**config.mk**
```make
export PLATFORM = asap7
export DESIGN_NAME = muladd_feeder
export DESIGN_NICKNAME = d
export VERILOG_FILES = /design/src/rtl/muladd_feeder.sv
export SDC_FILE = /design/constraint.sdc
export NUM_CORES = 1
export LEC_CHECK = 0
export ABC_CLOCK_PERIOD_IN_PS = 410
export BUFFER_PORTS_ARGS = -buffer_cell BUFx2_ASAP7_75t_R
export CAP_MARGIN = 20
export CORE_MARGIN = 0.75
export CORE_UTILIZATION = 30
export CORNER = TC
export CTS_BUF_LIST = BUFx2_ASAP7_75t_R
export DETAILED_ROUTE_END_ITERATION = 10
export PLACE_DENSITY_LB_ADDON = 0.08
export SYNTH_ARGS = -nofsm -noshare
export SYNTH_HDL_FRONTEND = slang
export SYNTH_SLANG_ARGS = --single-unit
```
**constraint.sdc**
```tcl
# times in ps, capacitances in fF
create_clock -name ap_clk -period 410 [get_ports ap_clk]
set_input_delay 41 -clock ap_clk [delete_from_list [all_inputs] [get_ports ap_clk]]
set_output_delay 41 -clock ap_clk [all_outputs]
set_load 1 [all_outputs]
```
**src/rtl/muladd_feeder.sv**
```systemverilog
`default_nettype none
// ============================================================================
// Module      : muladd_feeder
// Description : Buffers a frame of (a, b) sample pairs in two local RAMs.
//               Starts the muladd kernel with the ap_ctrl_hs handshake and
//               serves its a/b memory-port reads with 1-cycle latency.
//               Returns the captured ap_return on a valid/ready stream.
// Revision    : 1.0 - initial release
// ============================================================================
module muladd_feeder #(
   parameter int SIZE = 16,
   parameter int AW   = 4,
   parameter int DW   = 16,
   parameter int RW   = 32
) (
   input  logic          ap_clk,
   input  logic          ap_rst_n,
   input  logic          s_valid,
   output logic          s_ready,
   input  logic [DW-1:0] s_a_data,
   input  logic [DW-1:0] s_b_data,
   output logic          m_valid,
   input  logic          m_ready,
   output logic [RW-1:0] m_data,
   output logic          k_start,
   input  logic          k_done,
   input  logic          k_ready,
   input  logic          k_idle,
   input  logic [AW-1:0] k_a_address0,
   input  logic [AW-1:0] k_b_address0,
   input  logic          k_a_ce0,
   input  logic          k_b_ce0,
   output logic [DW-1:0] k_a_q0,
   output logic [DW-1:0] k_b_q0,
   input  logic [RW-1:0] k_return,
   output logic          busy,
   output logic [15:0]   frame_cnt
);

   typedef enum logic [1:0] {
      ST_LOAD  = 2'd0,
      ST_START = 2'd1,
      ST_RUN   = 2'd2,
      ST_OUT   = 2'd3
   } state_t;

   localparam logic [AW-1:0] c_last_idx = AW'(SIZE - 1);
   localparam logic [AW:0]   c_size     = (AW + 1)'(SIZE);

   state_t        r_state;
   state_t        w_state_nxt;
   logic          w_capture;
   logic          w_s_fire;
   logic          w_last_pair;
   logic [AW-1:0] r_idx;
   logic [RW-1:0] r_m_data;
   logic [15:0]   r_frame_cnt;
   logic [DW-1:0] r_a_q0;
   logic [DW-1:0] r_b_q0;
   logic [DW-1:0] r_a_mem [0:SIZE-1];
   logic [DW-1:0] r_b_mem [0:SIZE-1];

   // Kernel idle is informational only; the handshake relies on ap_ready/ap_done.
   logic w_unused_idle;
   assign w_unused_idle = k_idle;

   // Pairs are accepted only in LOAD, so the fire condition needs no s_ready feedback.
   assign w_s_fire    = (r_state == ST_LOAD) && s_valid;
   assign w_last_pair = w_s_fire && (r_idx == c_last_idx);

   // Next-state, result-capture strobe, and state-decoded stream/kernel controls.
   always_comb begin
      w_state_nxt = r_state;
      w_capture   = 1'b0;
      s_ready     = (r_state == ST_LOAD);
      k_start     = (r_state == ST_START);
      m_valid     = (r_state == ST_OUT);
      busy        = (r_state != ST_LOAD);
      case (r_state)
         ST_LOAD: begin
            if (w_last_pair) w_state_nxt = ST_START;
         end
         ST_START: begin
            // ap_ready and ap_done may arrive together: skip RUN entirely.
            if (k_ready) begin
               if (k_done) begin
                  w_capture   = 1'b1;
                  w_state_nxt = ST_OUT;
               end else begin
                  w_state_nxt = ST_RUN;
               end
            end
         end
         ST_RUN: begin
            if (k_done) begin
               w_capture   = 1'b1;
               w_state_nxt = ST_OUT;
            end
         end
         ST_OUT: begin
            if (m_ready) w_state_nxt = ST_LOAD;
         end
         default: w_state_nxt = ST_LOAD;
      endcase
   end

   // State register, load index, captured result and frame counter.
   always_ff @(posedge ap_clk or negedge ap_rst_n) begin
      if (!ap_rst_n) begin
         r_state     <= ST_LOAD;
         r_idx       <= '0;
         r_m_data    <= '0;
         r_frame_cnt <= '0;
      end else begin
         r_state <= w_state_nxt;
         if (w_s_fire) begin
            r_idx <= w_last_pair ? '0 : r_idx + 1'b1;
         end
         if (w_capture) begin
            r_m_data <= k_return;
         end
         if ((r_state == ST_OUT) && m_ready) begin
            r_frame_cnt <= r_frame_cnt + 16'd1;
         end
      end
   end

   // Sample RAMs: written only while loading, contents deliberately not reset.
   always_ff @(posedge ap_clk) begin
      if (w_s_fire) begin
         r_a_mem[r_idx] <= s_a_data;
         r_b_mem[r_idx] <= s_b_data;
      end
   end

   // Kernel read ports: 1-cycle latency, hold when ce0 is low, zero beyond SIZE.
   always_ff @(posedge ap_clk or negedge ap_rst_n) begin
      if (!ap_rst_n) begin
         r_a_q0 <= '0;
         r_b_q0 <= '0;
      end else begin
         if (k_a_ce0) begin
            r_a_q0 <= ({1'b0, k_a_address0} < c_size) ? r_a_mem[k_a_address0] : '0;
         end
         if (k_b_ce0) begin
            r_b_q0 <= ({1'b0, k_b_address0} < c_size) ? r_b_mem[k_b_address0] : '0;
         end
      end
   end

   assign m_data    = r_m_data;
   assign frame_cnt = r_frame_cnt;
   assign k_a_q0    = r_a_q0;
   assign k_b_q0    = r_b_q0;

endmodule
`default_nettype wire

```
==> results of run 1 <==
[state kept, by name (all words and copies together), names as in the netlist]
name       flops
frame_cnt     16
k_a_q0        16
k_b_q0        16
m_data        32
r_a_mem      256
r_b_mem      256
r_idx          4
r_state        2
[metal layers]
| metal | up-vias | routed length, um | GRT usage, % |
|---|---|---|---|
| M5 | 0 | 345 | 2.12 |
| M3 | 1075 | 4830 | 17.4 |
| M6 | 0 | 0 | 0 |
| M7 | - | 0 | 0 |
| M4 | 307 | 516 | 1.77 |
| M1 | 10900 | - | - |
| M2 | 15300 | 4240 | 19.7 |
[synthesized netlist by cell type]
cell type	count
INVx2	1
OR4x2	1
BUFx3	49
OR5x1	17
XNOR2x2	10
TIEHIx1	1
AO222x2	1
INVx1	254
NAND2x1	352
OR4x1	54
OAI21x1	3
BUFx2	192
BUFx4f	2
DFFHQNx1	512
OA211x2	190
XNOR2x1	3
NOR2x1	553
AND4x1	1
OA21x2	5
AND2x2	18
OA22x2	1
OR2x2	1
DFFASRHQNx1	86
AO21x1	553
AO33x2	47
AND3x1	12
OR3x1	7
OR3x2	1
AND5x1	6
[logic make-up after synthesis]
kind of cell / Yosys count
other cells: 1
flops: 598
buf+inv: 498
simple gates: 1023
xor+xnor: 13
compound gates: 800
[where the power goes]
group / leakage, nW / switching, mW / internal, mW
registers: 132 / 0.632 / 3.18
clock network: 13.3 / 0.657 / 0.440
logic: 192 / 0.973 / 1.45
[final cells by class]
| type | count | area [um2] | area share (%) |
|---|---|---|---|
| Timing Repair Buffer | 663 | 51.7 | 11.6 |
| Multi-Input combinational cell | 1836 | 172 | 38.7 |
| Inverter | 255 | 11.2 | 2.52 |
| Sequential cell | 598 | 182 | 41.0 |
| Clock inverter | 18 | 1.09 | 0.246 |
| Tie cell | 86 | 3.76 | 0.847 |
| Tap cell | 331 | 9.65 | 2.17 |
| Clock buffer | 180 | 13.1 | 2.95 |
[cell usage in the layout, fill, tap and decap left out]
master       Yosys  routed
BUFx2          192     781
AO21x1         553     553
NOR2x1         553     553
DFFHQNx1       512     512
NAND2x1        352     352
INVx1          254     253
OA211x2        190     190
DFFASRHQNx1     86      86
TIEHIx1          1      86
OR4x1           54      54
AO33x2          47      47
BUFx3           49      28
BUFx6f           0      25
AND2x2          18      18
INVx2            1      18
OR5x1           17      17
AND3x1          12      12
XNOR2x2         10      10
BUFx10           0       8
OR3x1            7       7
AND5x1           6       6
OA21x2           5       5
OAI21x1          3       3
XNOR2x1          3       3
AND4x1           1       1
AO222x2          1       1
OA22x2           1       1
INVx3            0       1
OR4x2            1       1
OR3x2            1       1
OR2x2            1       1
INVx5            0       1
BUFx5            0       1
[how the worst min path moves through the flow]
stage / startpoint / cells past startpoint / to
5_1_grt: k_return[13] / 8 / m_data[13]$_DFFE_PN0P_
3_3_place_gp: k_return[10] / 2 / m_data[10]$_DFFE_PN0P_
4_1_cts: k_a_ce0 / 4 / k_a_q0[8]$_DFFE_PN0P_
6_report: s_a_data[12] / 6 / r_a_mem[3][12]$_DFFE_PP_
2_1_floorplan: ap_rst_n / 0 / frame_cnt[0]$_DFFE_PN0P_
3_5_place_dp: ap_rst_n / 1 / frame_cnt[15]$_DFFE_PN0P_
[critical path: cells and delay by family (launching register included)]
family / cells / cell delay (ps)
compound gates: 1 / 26
simple gates: 3 / 117
buf+inv: 3 / 86
flops: 1 / 77
[through the flow]
stage / util, % / instances / power (mW) / setup slack (ps)
floorplan: - / 3018 / 5.79 / 110
global placement: 31.3 / 3328 / 6.10 / 71.9
detailed placement: 31.3 / 3328 / 6.12 / 68.9
CTS: 34.6 / 3918 / 7.36 / 38.2
global route: 34.9 / 3967 / 7.63 / 19.5
finish: 34.9 / 3967 / 7.33 / 48.0
[repair_timing]
item,CTS,global route
endpoints found under the hold margin,681,306
setup buffers,0,0
hold buffers,392,49
==> flow_metrics.tcl, run 1 <==
set metrics [dict create \
    r2r-start "r_idx[0]$_DFFE_PN0P_" \
    r2r_cells 7 \
    viasPerCell 6.95 \
    final_area_um2 444 \
    wire_per_inst_um 2.50 \
    ys_seq_elements 598 \
    cts.sinks 598 \
    synth_top_area_share_pct 38.9 \
    critPathArrivalTime_ps 486 \
    clk_latency_ps 134 \
    synthXorXnorAreaFrac_pct 0.555 \
    routabilityCongestion 0.528 \
    root_buffer "BUFx2" \
    coreArea_um2 1270 \
    max-clock-path-buffers 3 \
    crit_path_start_kind "register" \
    syn_inst 2933 \
    grt_overflow_total 0 \
    dp_hpwl_um 5410 \
    seq_area_frac_synth_pct 47.5 \
    fillers 6062 \
    clock-skew-final_ps 15.0 \
    setup_viol 0 \
    rrSetupSlack_ps 48 \
    die_area_um2 1390 \
    drtIter0Drc 569 \
    die_w_um 37.2 \
    synth_comb_area_leader "simple AND/OR/NAND/NOR gates" \
    outcome "finished, final reports clean" \
    io_buffers 163 \
    place_area_um2 398 \
    initial_core_util_pct 30.1 \
    num_vias 27600 \
    cp-endpoint "r_a_mem[9][0]$_DFFE_PP_" \
    end_kind "register" \
    critical_path_class "register to register" \
    hold_viol_final 0 \
    crit_chain "INVx1 > AND5x1 > AND3x1 > BUFx10 > NOR2x1 > AO21x1 > BUFx2" \
    peakVddDrop_mv 2.75 \
    io_pins 165 \
    worstPathMaxFanout 54 \
    synth_cell_types 29 \
    clkTransAtPathRegs_ps 25 \
    startpoint "r_idx[0]$_DFFE_PN0P_" \
    p_per_area_nw_per_um2 16500 \
    fin_setup_tns_ps 0 \
    rsz0062_at_grt "no" \
    max_freq_mhz 2760 \
    slew_headroom_pct 29.7 \
    hold_path_class "primary input to register" \
    synth_top_area_cell "DFFHQNx1" \
    grt_pass1_vias 25500 \
    synthTopCellsByArea "DFFHQNx1 39%, AO21x1 13%, NOR2x1 13%" \
    syn2layout_area_growth_pct 15.8 \
    cap_viol_max_count 0 \
    synth_area_per_cell_um2 0.131 \
    reg2reg_to "r_a_mem[9][0]$_DFFE_PP_" \
    ys_warn_count 1 \
    nets 3633 \
    placementRows 132 \
    drc_errors 0 \
    antennaDiodeCount 0 \
    hold_slack_ps 24.6 \
    htree_levels 3 \
    cts_tree "done" \
    grt_max_degree 95 \
    cts_made_buffers 112 \
    final.period_utilization_pct 88.3 \
    ant_nets 0 \
    slowest_delay_ps 77 \
    synth_area_um2 383 \
    synthAdderAreaFrac_pct 0 \
    synth_compound_area_share_pct 20.5 \
    required_ps 534 \
    first_pass_iters 4 \
    track_usage_pct 8.44 \
    cts_resized 0 \
    finalWorstPathRequiredPeriod_ps 362 \
    yosys.area_share.simple_pct 23.7 \
    grt_pass1_wl_um 14500 \
    drive_above_1_share_pct 31.3 \
    p_leak_nw 337 \
    critPathSlowestCell "DFFASRHQNx1" \
    fp.dieH_um 37.2 \
    finalMaxSlewViolations 0 \
    worst_pin_slew_ps 225 \
    routed_wl_um 9930 \
]
Note: power is estimated with default switching activity, not from simulation.
==> run 2, diff against run 1 <==
==> constraint.sdc (replaced) <==
# times in ps, capacitances in fF
create_clock -name ap_clk -period 410 [get_ports ap_clk]
set_input_delay 82 -clock ap_clk [delete_from_list [all_inputs] [get_ports ap_clk]]
set_output_delay 82 -clock ap_clk [all_outputs]
set_load 1 [all_outputs]
==> flow_metrics.tcl, run 2 (synthesis gave the netlist of run 1 again) <==
set metrics [dict create \
    m2_length_um 4290 \
    htree_levels 3 \
    final_common_cell "BUFx2" \
    syn2layout_area_growth_pct 12.8 \
    p_int_mw 5.01 \
    crit_chain "BUFx3 > INVx2 > AND2x2 > BUFx2" \
    p_per_area_nw_per_um2 16800 \
    dp_hpwl_um 5620 \
    io_buffers 163 \
    swShare_pct 31.2 \
    crit_path_start_kind "register" \
    clkTransAtPathRegs_ps 25 \
    path_buf_inv 3 \
    outcome "finished, final reports clean" \
    cts.sinks 598 \
    grt_pass1_wl_um 14500 \
    num_vias 26900 \
    root_buffer "BUFx2" \
    drive_above_1_share_pct 28.0 \
    grt_overflow_total 0 \
    drc_errors 0 \
    track_usage_pct 8.50 \
    rsz0062_at_grt "no" \
    fp.dieH_um 37.2 \
    antennaDiodeCount 0 \
    power_frac_clock_pct 15.4 \
    hold_depth 4 \
    cap_viol_max_count 0 \
    finalWorstPathRequiredPeriod_ps 370 \
    final.period_utilization_pct 90.3 \
    r2r_cells 7 \
    finalMaxSlewViolations 0 \
    hold_viol_final 0 \
    critical_path_class "register to output port" \
    crit_cells 4 \
    pwr-share-comb_pct 32.2 \
    hold_path_class "primary input to register" \
    routed.top_layer "M5" \
    grt_pass1_vias 24300 \
    wire_per_inst_um 2.64 \
    placementRows 132 \
    first_pass_iters 3 \
    worstPathMaxFanout 8 \
    cts_made_buffers 113 \
    max-clock-path-buffers 3 \
    end_kind "output port" \
    place_inst 3345 \
    power_mw 7.28 \
    drtIter0Drc 631 \
    coreArea_um2 1270 \
    required_ps 328 \
    viasPerCell 7.07 \
    grt_max_degree 65 \
    worst_pin_slew_ps 245 \
    setup_viol 0 \
    nets 3461 \
    netSwitchingPower_mw 2.27 \
    p_leak_nw 327 \
    layout_common_cells "581 x BUFx2, 553 x AO21x1, 553 x NOR2x1" \
    slew_headroom_pct 23.5 \
    fin_cells 3801 \
    die_w_um 37.2 \
    clock-skew-final_ps 14.5 \
    die_area_um2 1390 \
    clk_latency_ps 134 \
    peakVddDrop_mv 3.05 \
    seqPwrFrac_pct 52.4 \
    initial_core_util_pct 30.1 \
    routed_wl_um 10000 \
    max_freq_mhz 2700 \
    fin_setup_tns_ps 0 \
    critPathSlowestCell "DFFASRHQNx1" \
    cts_tree "done" \
    routabilityCongestion 0.526 \
    wl_m3_um 4940 \
    critPathTopFamily "buffers and inverters" \
    critPathArrivalTime_ps 288 \
    io_pins 165 \
    final_core_util_pct 34.0 \
    slowest_delay_ps 64 \
    wl_m4_um 531 \
    ant_nets 0 \
]
run 2: changes by cell type in the layout (fill, tap and decap cells not counted):
cell          before  now
BUFx2            781  581
BUFx3             28   49
INVx2             18   27
BUFx10             8    9
BUFx6f            25   24
CKINVDCx5p33       0    1
INVx1            253  254
INVx3              1    2
INVx4              0    1
run 2: what timing repair did:
action                                 4_1_cts  5_1_grt
hold buffers                               219       28
setup endpoints to repair                    3        1
pin swaps                                    0        0
endpoints found under the hold margin      589      202
setup buffers                                4        0
resized for setup                            0        1
run 2: routing by layer:
| metal | track usage [%] | up-vias |
|---|---|---|
| M6 | 0 | 0 |
| M7 | 0 | - |
| M5 | 2.03 | 0 |
| M2 | 19.8 | 15100 |
| M3 | 17.7 | 1003 |
| M1 | - | 10500 |
| M4 | 1.85 | 265 |
run 2: power by group through the flow:
stage	Combinational, mW	Sequential (mW)	Clock, mW
final	2.35	3.81	1.12
after global routing	2.48	3.87	1.23
after CTS	2.35	3.82	1.15
after detailed placement	2.22	3.90	0
after global placement	2.21	3.90	0
after floorplan	1.96	3.84	0
run 2: final timing paths:
check | start | endpoint | slack [ps]
max in group asynchronous | ap_rst_n | k_b_q0[4]$_DFFE_PN0P_ | 300
worst min register to register | r_b_mem[5][15]$_DFFE_PP_ | r_b_mem[5][15]$_DFFE_PP_ | 71
worst max register to register | r_state[1]$_DFFE_PN0P_ | r_b_mem[9][1]$_DFFE_PP_ | 49
worst min-delay path | s_a_data[4] | r_a_mem[8][4]$_DFFE_PP_ | 28
min in group asynchronous | ap_rst_n | frame_cnt[11]$_DFFE_PN0P_ | 30
worst max-delay path | r_state[0]$_DFFE_PN0P_ | k_start | 40
run 2: cell type report:
cell class | count | area (um2)
timing repair buffer | 490 | 39.4
clock inverter | 31 | 2.13
inverter | 255 | 11.2
fill | 6107 | 840
sequential | 598 | 182
clock buffer | 174 | 12.7
tap | 331 | 9.65
multi-input combinational | 1836 | 172
tie | 86 | 3.76
run 2: worst min-delay path, cell delays in order:
cell and delay (ps):
BUFx2 15, BUFx2 17, BUFx2 34, AO21x1 29
run 2: stage by stage:
stage	area, um2	hold slack (ps)	setup slack (ps)
after floorplan	387	60.8	102
after global placement	399	70.9	51.5
after detailed placement	399	70.9	52.6
after CTS	430	0.184	6.15
after global routing	432	0.228	0.239
final	432	28.3	39.7
==> run 3, diff against run 2 <==
--- a/config.mk
+++ b/config.mk
@@ -11,7 +11,7 @@
 export CORE_MARGIN = 0.75
 export CORE_UTILIZATION = 30
 export CORNER = TC
-export CTS_BUF_LIST = BUFx2_ASAP7_75t_R
+export CTS_BUF_LIST = BUFx8_ASAP7_75t_R
 export DETAILED_ROUTE_END_ITERATION = 10
 export PLACE_DENSITY_LB_ADDON = 0.08
 export SYNTH_ARGS = -nofsm -noshare
==> constraint.sdc (replaced) <==
# times in ps, capacitances in fF
create_clock -name ap_clk -period 410 [get_ports ap_clk]
set_input_delay 61.5 -clock ap_clk [delete_from_list [all_inputs] [get_ports ap_clk]]
set_output_delay 61.5 -clock ap_clk [all_outputs]
set_load 1 [all_outputs]
==> flow_metrics.tcl, run 3 (synthesis gave the netlist of run 1 again) <==
set metrics [dict create \
    outcome "finished, final reports clean" \
    seqPwrFrac_pct 50.7 \
    place_inst 3330 \
    antennaDiodeCount 0 \
    required_ps 498 \
    setup_viol 0 \
    fin_ws_ps 61.0 \
    cts.sinks 598 \
    placementRows 132 \
    wire_per_inst_um 2.73 \
    drtIter0Drc 536 \
    clock-skew-final_ps 7.02 \
    max-clock-path-buffers 3 \
    root_buffer "BUFx8" \
    hold_path_class "primary input to register" \
    final.period_utilization_pct 85.1 \
    hold_slack_ps 12.3 \
    grt_pass1_vias 23600 \
    cts_made_buffers 80 \
    post-place-ws_ps 64.4 \
    pwr-share-comb_pct 29.6 \
    fin_cells 3541 \
    io_pins 165 \
    fin_setup_tns_ps 0 \
    grt_pass1_wl_um 14100 \
    p_per_area_nw_per_um2 17900 \
    hold_viol_final 0 \
    num_vias 25700 \
    clkTransAtPathRegs_ps 15 \
    swShare_pct 29.2 \
    layout_common_cells "553 x AO21x1, 553 x NOR2x1, 512 x DFFHQNx1" \
    routed_wl_um 9660 \
    crit_path_start_kind "register" \
    cap_viol_max_count 0 \
    initial_core_util_pct 30.1 \
    final_area_um2 423 \
    critPathArrivalTime_ps 437 \
    ant_nets 0 \
    first_pass_iters 4 \
    nets 3232 \
    slew_headroom_pct 42.7 \
    clk_latency_ps 95 \
    final_core_util_pct 33.2 \
    end_kind "register" \
    netSwitchingPower_mw 2.21 \
    finalMaxSlewViolations 0 \
    cts_tree "done" \
    die_w_um 37.2 \
    p_int_mw 5.36 \
    finalWorstPathRequiredPeriod_ps 349 \
    rsz0062_at_grt "no" \
    drc_errors 0 \
    m2_length_um 4090 \
    p_leak_nw 323 \
    fp.dieH_um 37.2 \
    die_area_um2 1390 \
    max_freq_mhz 2870 \
    htree_levels 3 \
    dp_hpwl_um 5500 \
    viasPerCell 7.27 \
    critical_path_class "register to register" \
    routabilityCongestion 0.523 \
    place_area_um2 398 \
    worst_pin_slew_ps 183 \
    coreArea_um2 1270 \
    track_usage_pct 8.24 \
    syn2layout_area_growth_pct 10.2 \
    grt_overflow_total 0 \
    drive_above_1_share_pct 21.3 \
    wl_m3_um 4670 \
    wl_m4_um 560 \
    worstPathMaxFanout 12 \
    power_frac_clock_pct 19.7 \
    grt_max_degree 113 \
    peakVddDrop_mv 3.77 \
    io_buffers 163 \
    power_mw 7.57 \
]
## run 3: path summary, 6_finish.rpt
kind	cells past startpoint	end	slack, ps	from
setup / recovery	6	r_a_mem[1][7]$_DFFE_PP_	61	r_idx[0]$_DFFE_PN0P_
hold / removal	2	r_a_mem[3][5]$_DFFE_PP_	12	s_a_data[5]
setup reg to reg	6	r_a_mem[1][7]$_DFFE_PP_	61	r_idx[0]$_DFFE_PN0P_
hold reg to reg	2	frame_cnt[14]$_DFFE_PN0P_	71	frame_cnt[14]$_DFFE_PN0P_
max in group asynchronous	4	r_idx[1]$_DFFE_PN0P_	320	ap_rst_n
min in group asynchronous	4	k_a_q0[5]$_DFFE_PN0P_	21	ap_rst_n
## run 3: what timing repair did
item	CTS	global route
endpoints found under the hold margin	62	0
gates resized for setup	0	0
hold buffers	70	0
setup buffers	0	0
## run 3: layout make-up
type	instances	area (um2)
multi-input combinational	1836	172
timing repair buffer	294	24.8
tie	86	3.76
inverter	255	11.2
sequential	598	182
clock inverter	42	2.20
tap	331	9.65
clock buffer	99	17.3
fill	5982	850
## run 3: power by group through the flow
stage	clock network, mW	registers [mW]	logic (mW)
floorplan	0	3.84	1.96
global placement	0	3.89	2.21
detailed placement	0	3.90	2.22
CTS	1.53	3.84	2.25
global route	1.59	3.89	2.38
finish	1.49	3.84	2.24
## run 3: worst max-delay path: stages, from the launching register on
cell	delay, ps
DFFASRHQNx1	74
INVx1	34
AND5x1	55
AND3x1	80
BUFx3	53
NOR2x1	15
AO21x1	23
## run 3: routing by layer
layer	up-vias	global-route usage (%)	share of wire, %
M3	1004	16.9	48
M4	260	1.75	5.8
M6	0	0	0
M2	14400	19.1	42
M7	-	0	0
M5	2	2.33	3.5
M1	10000	-	-
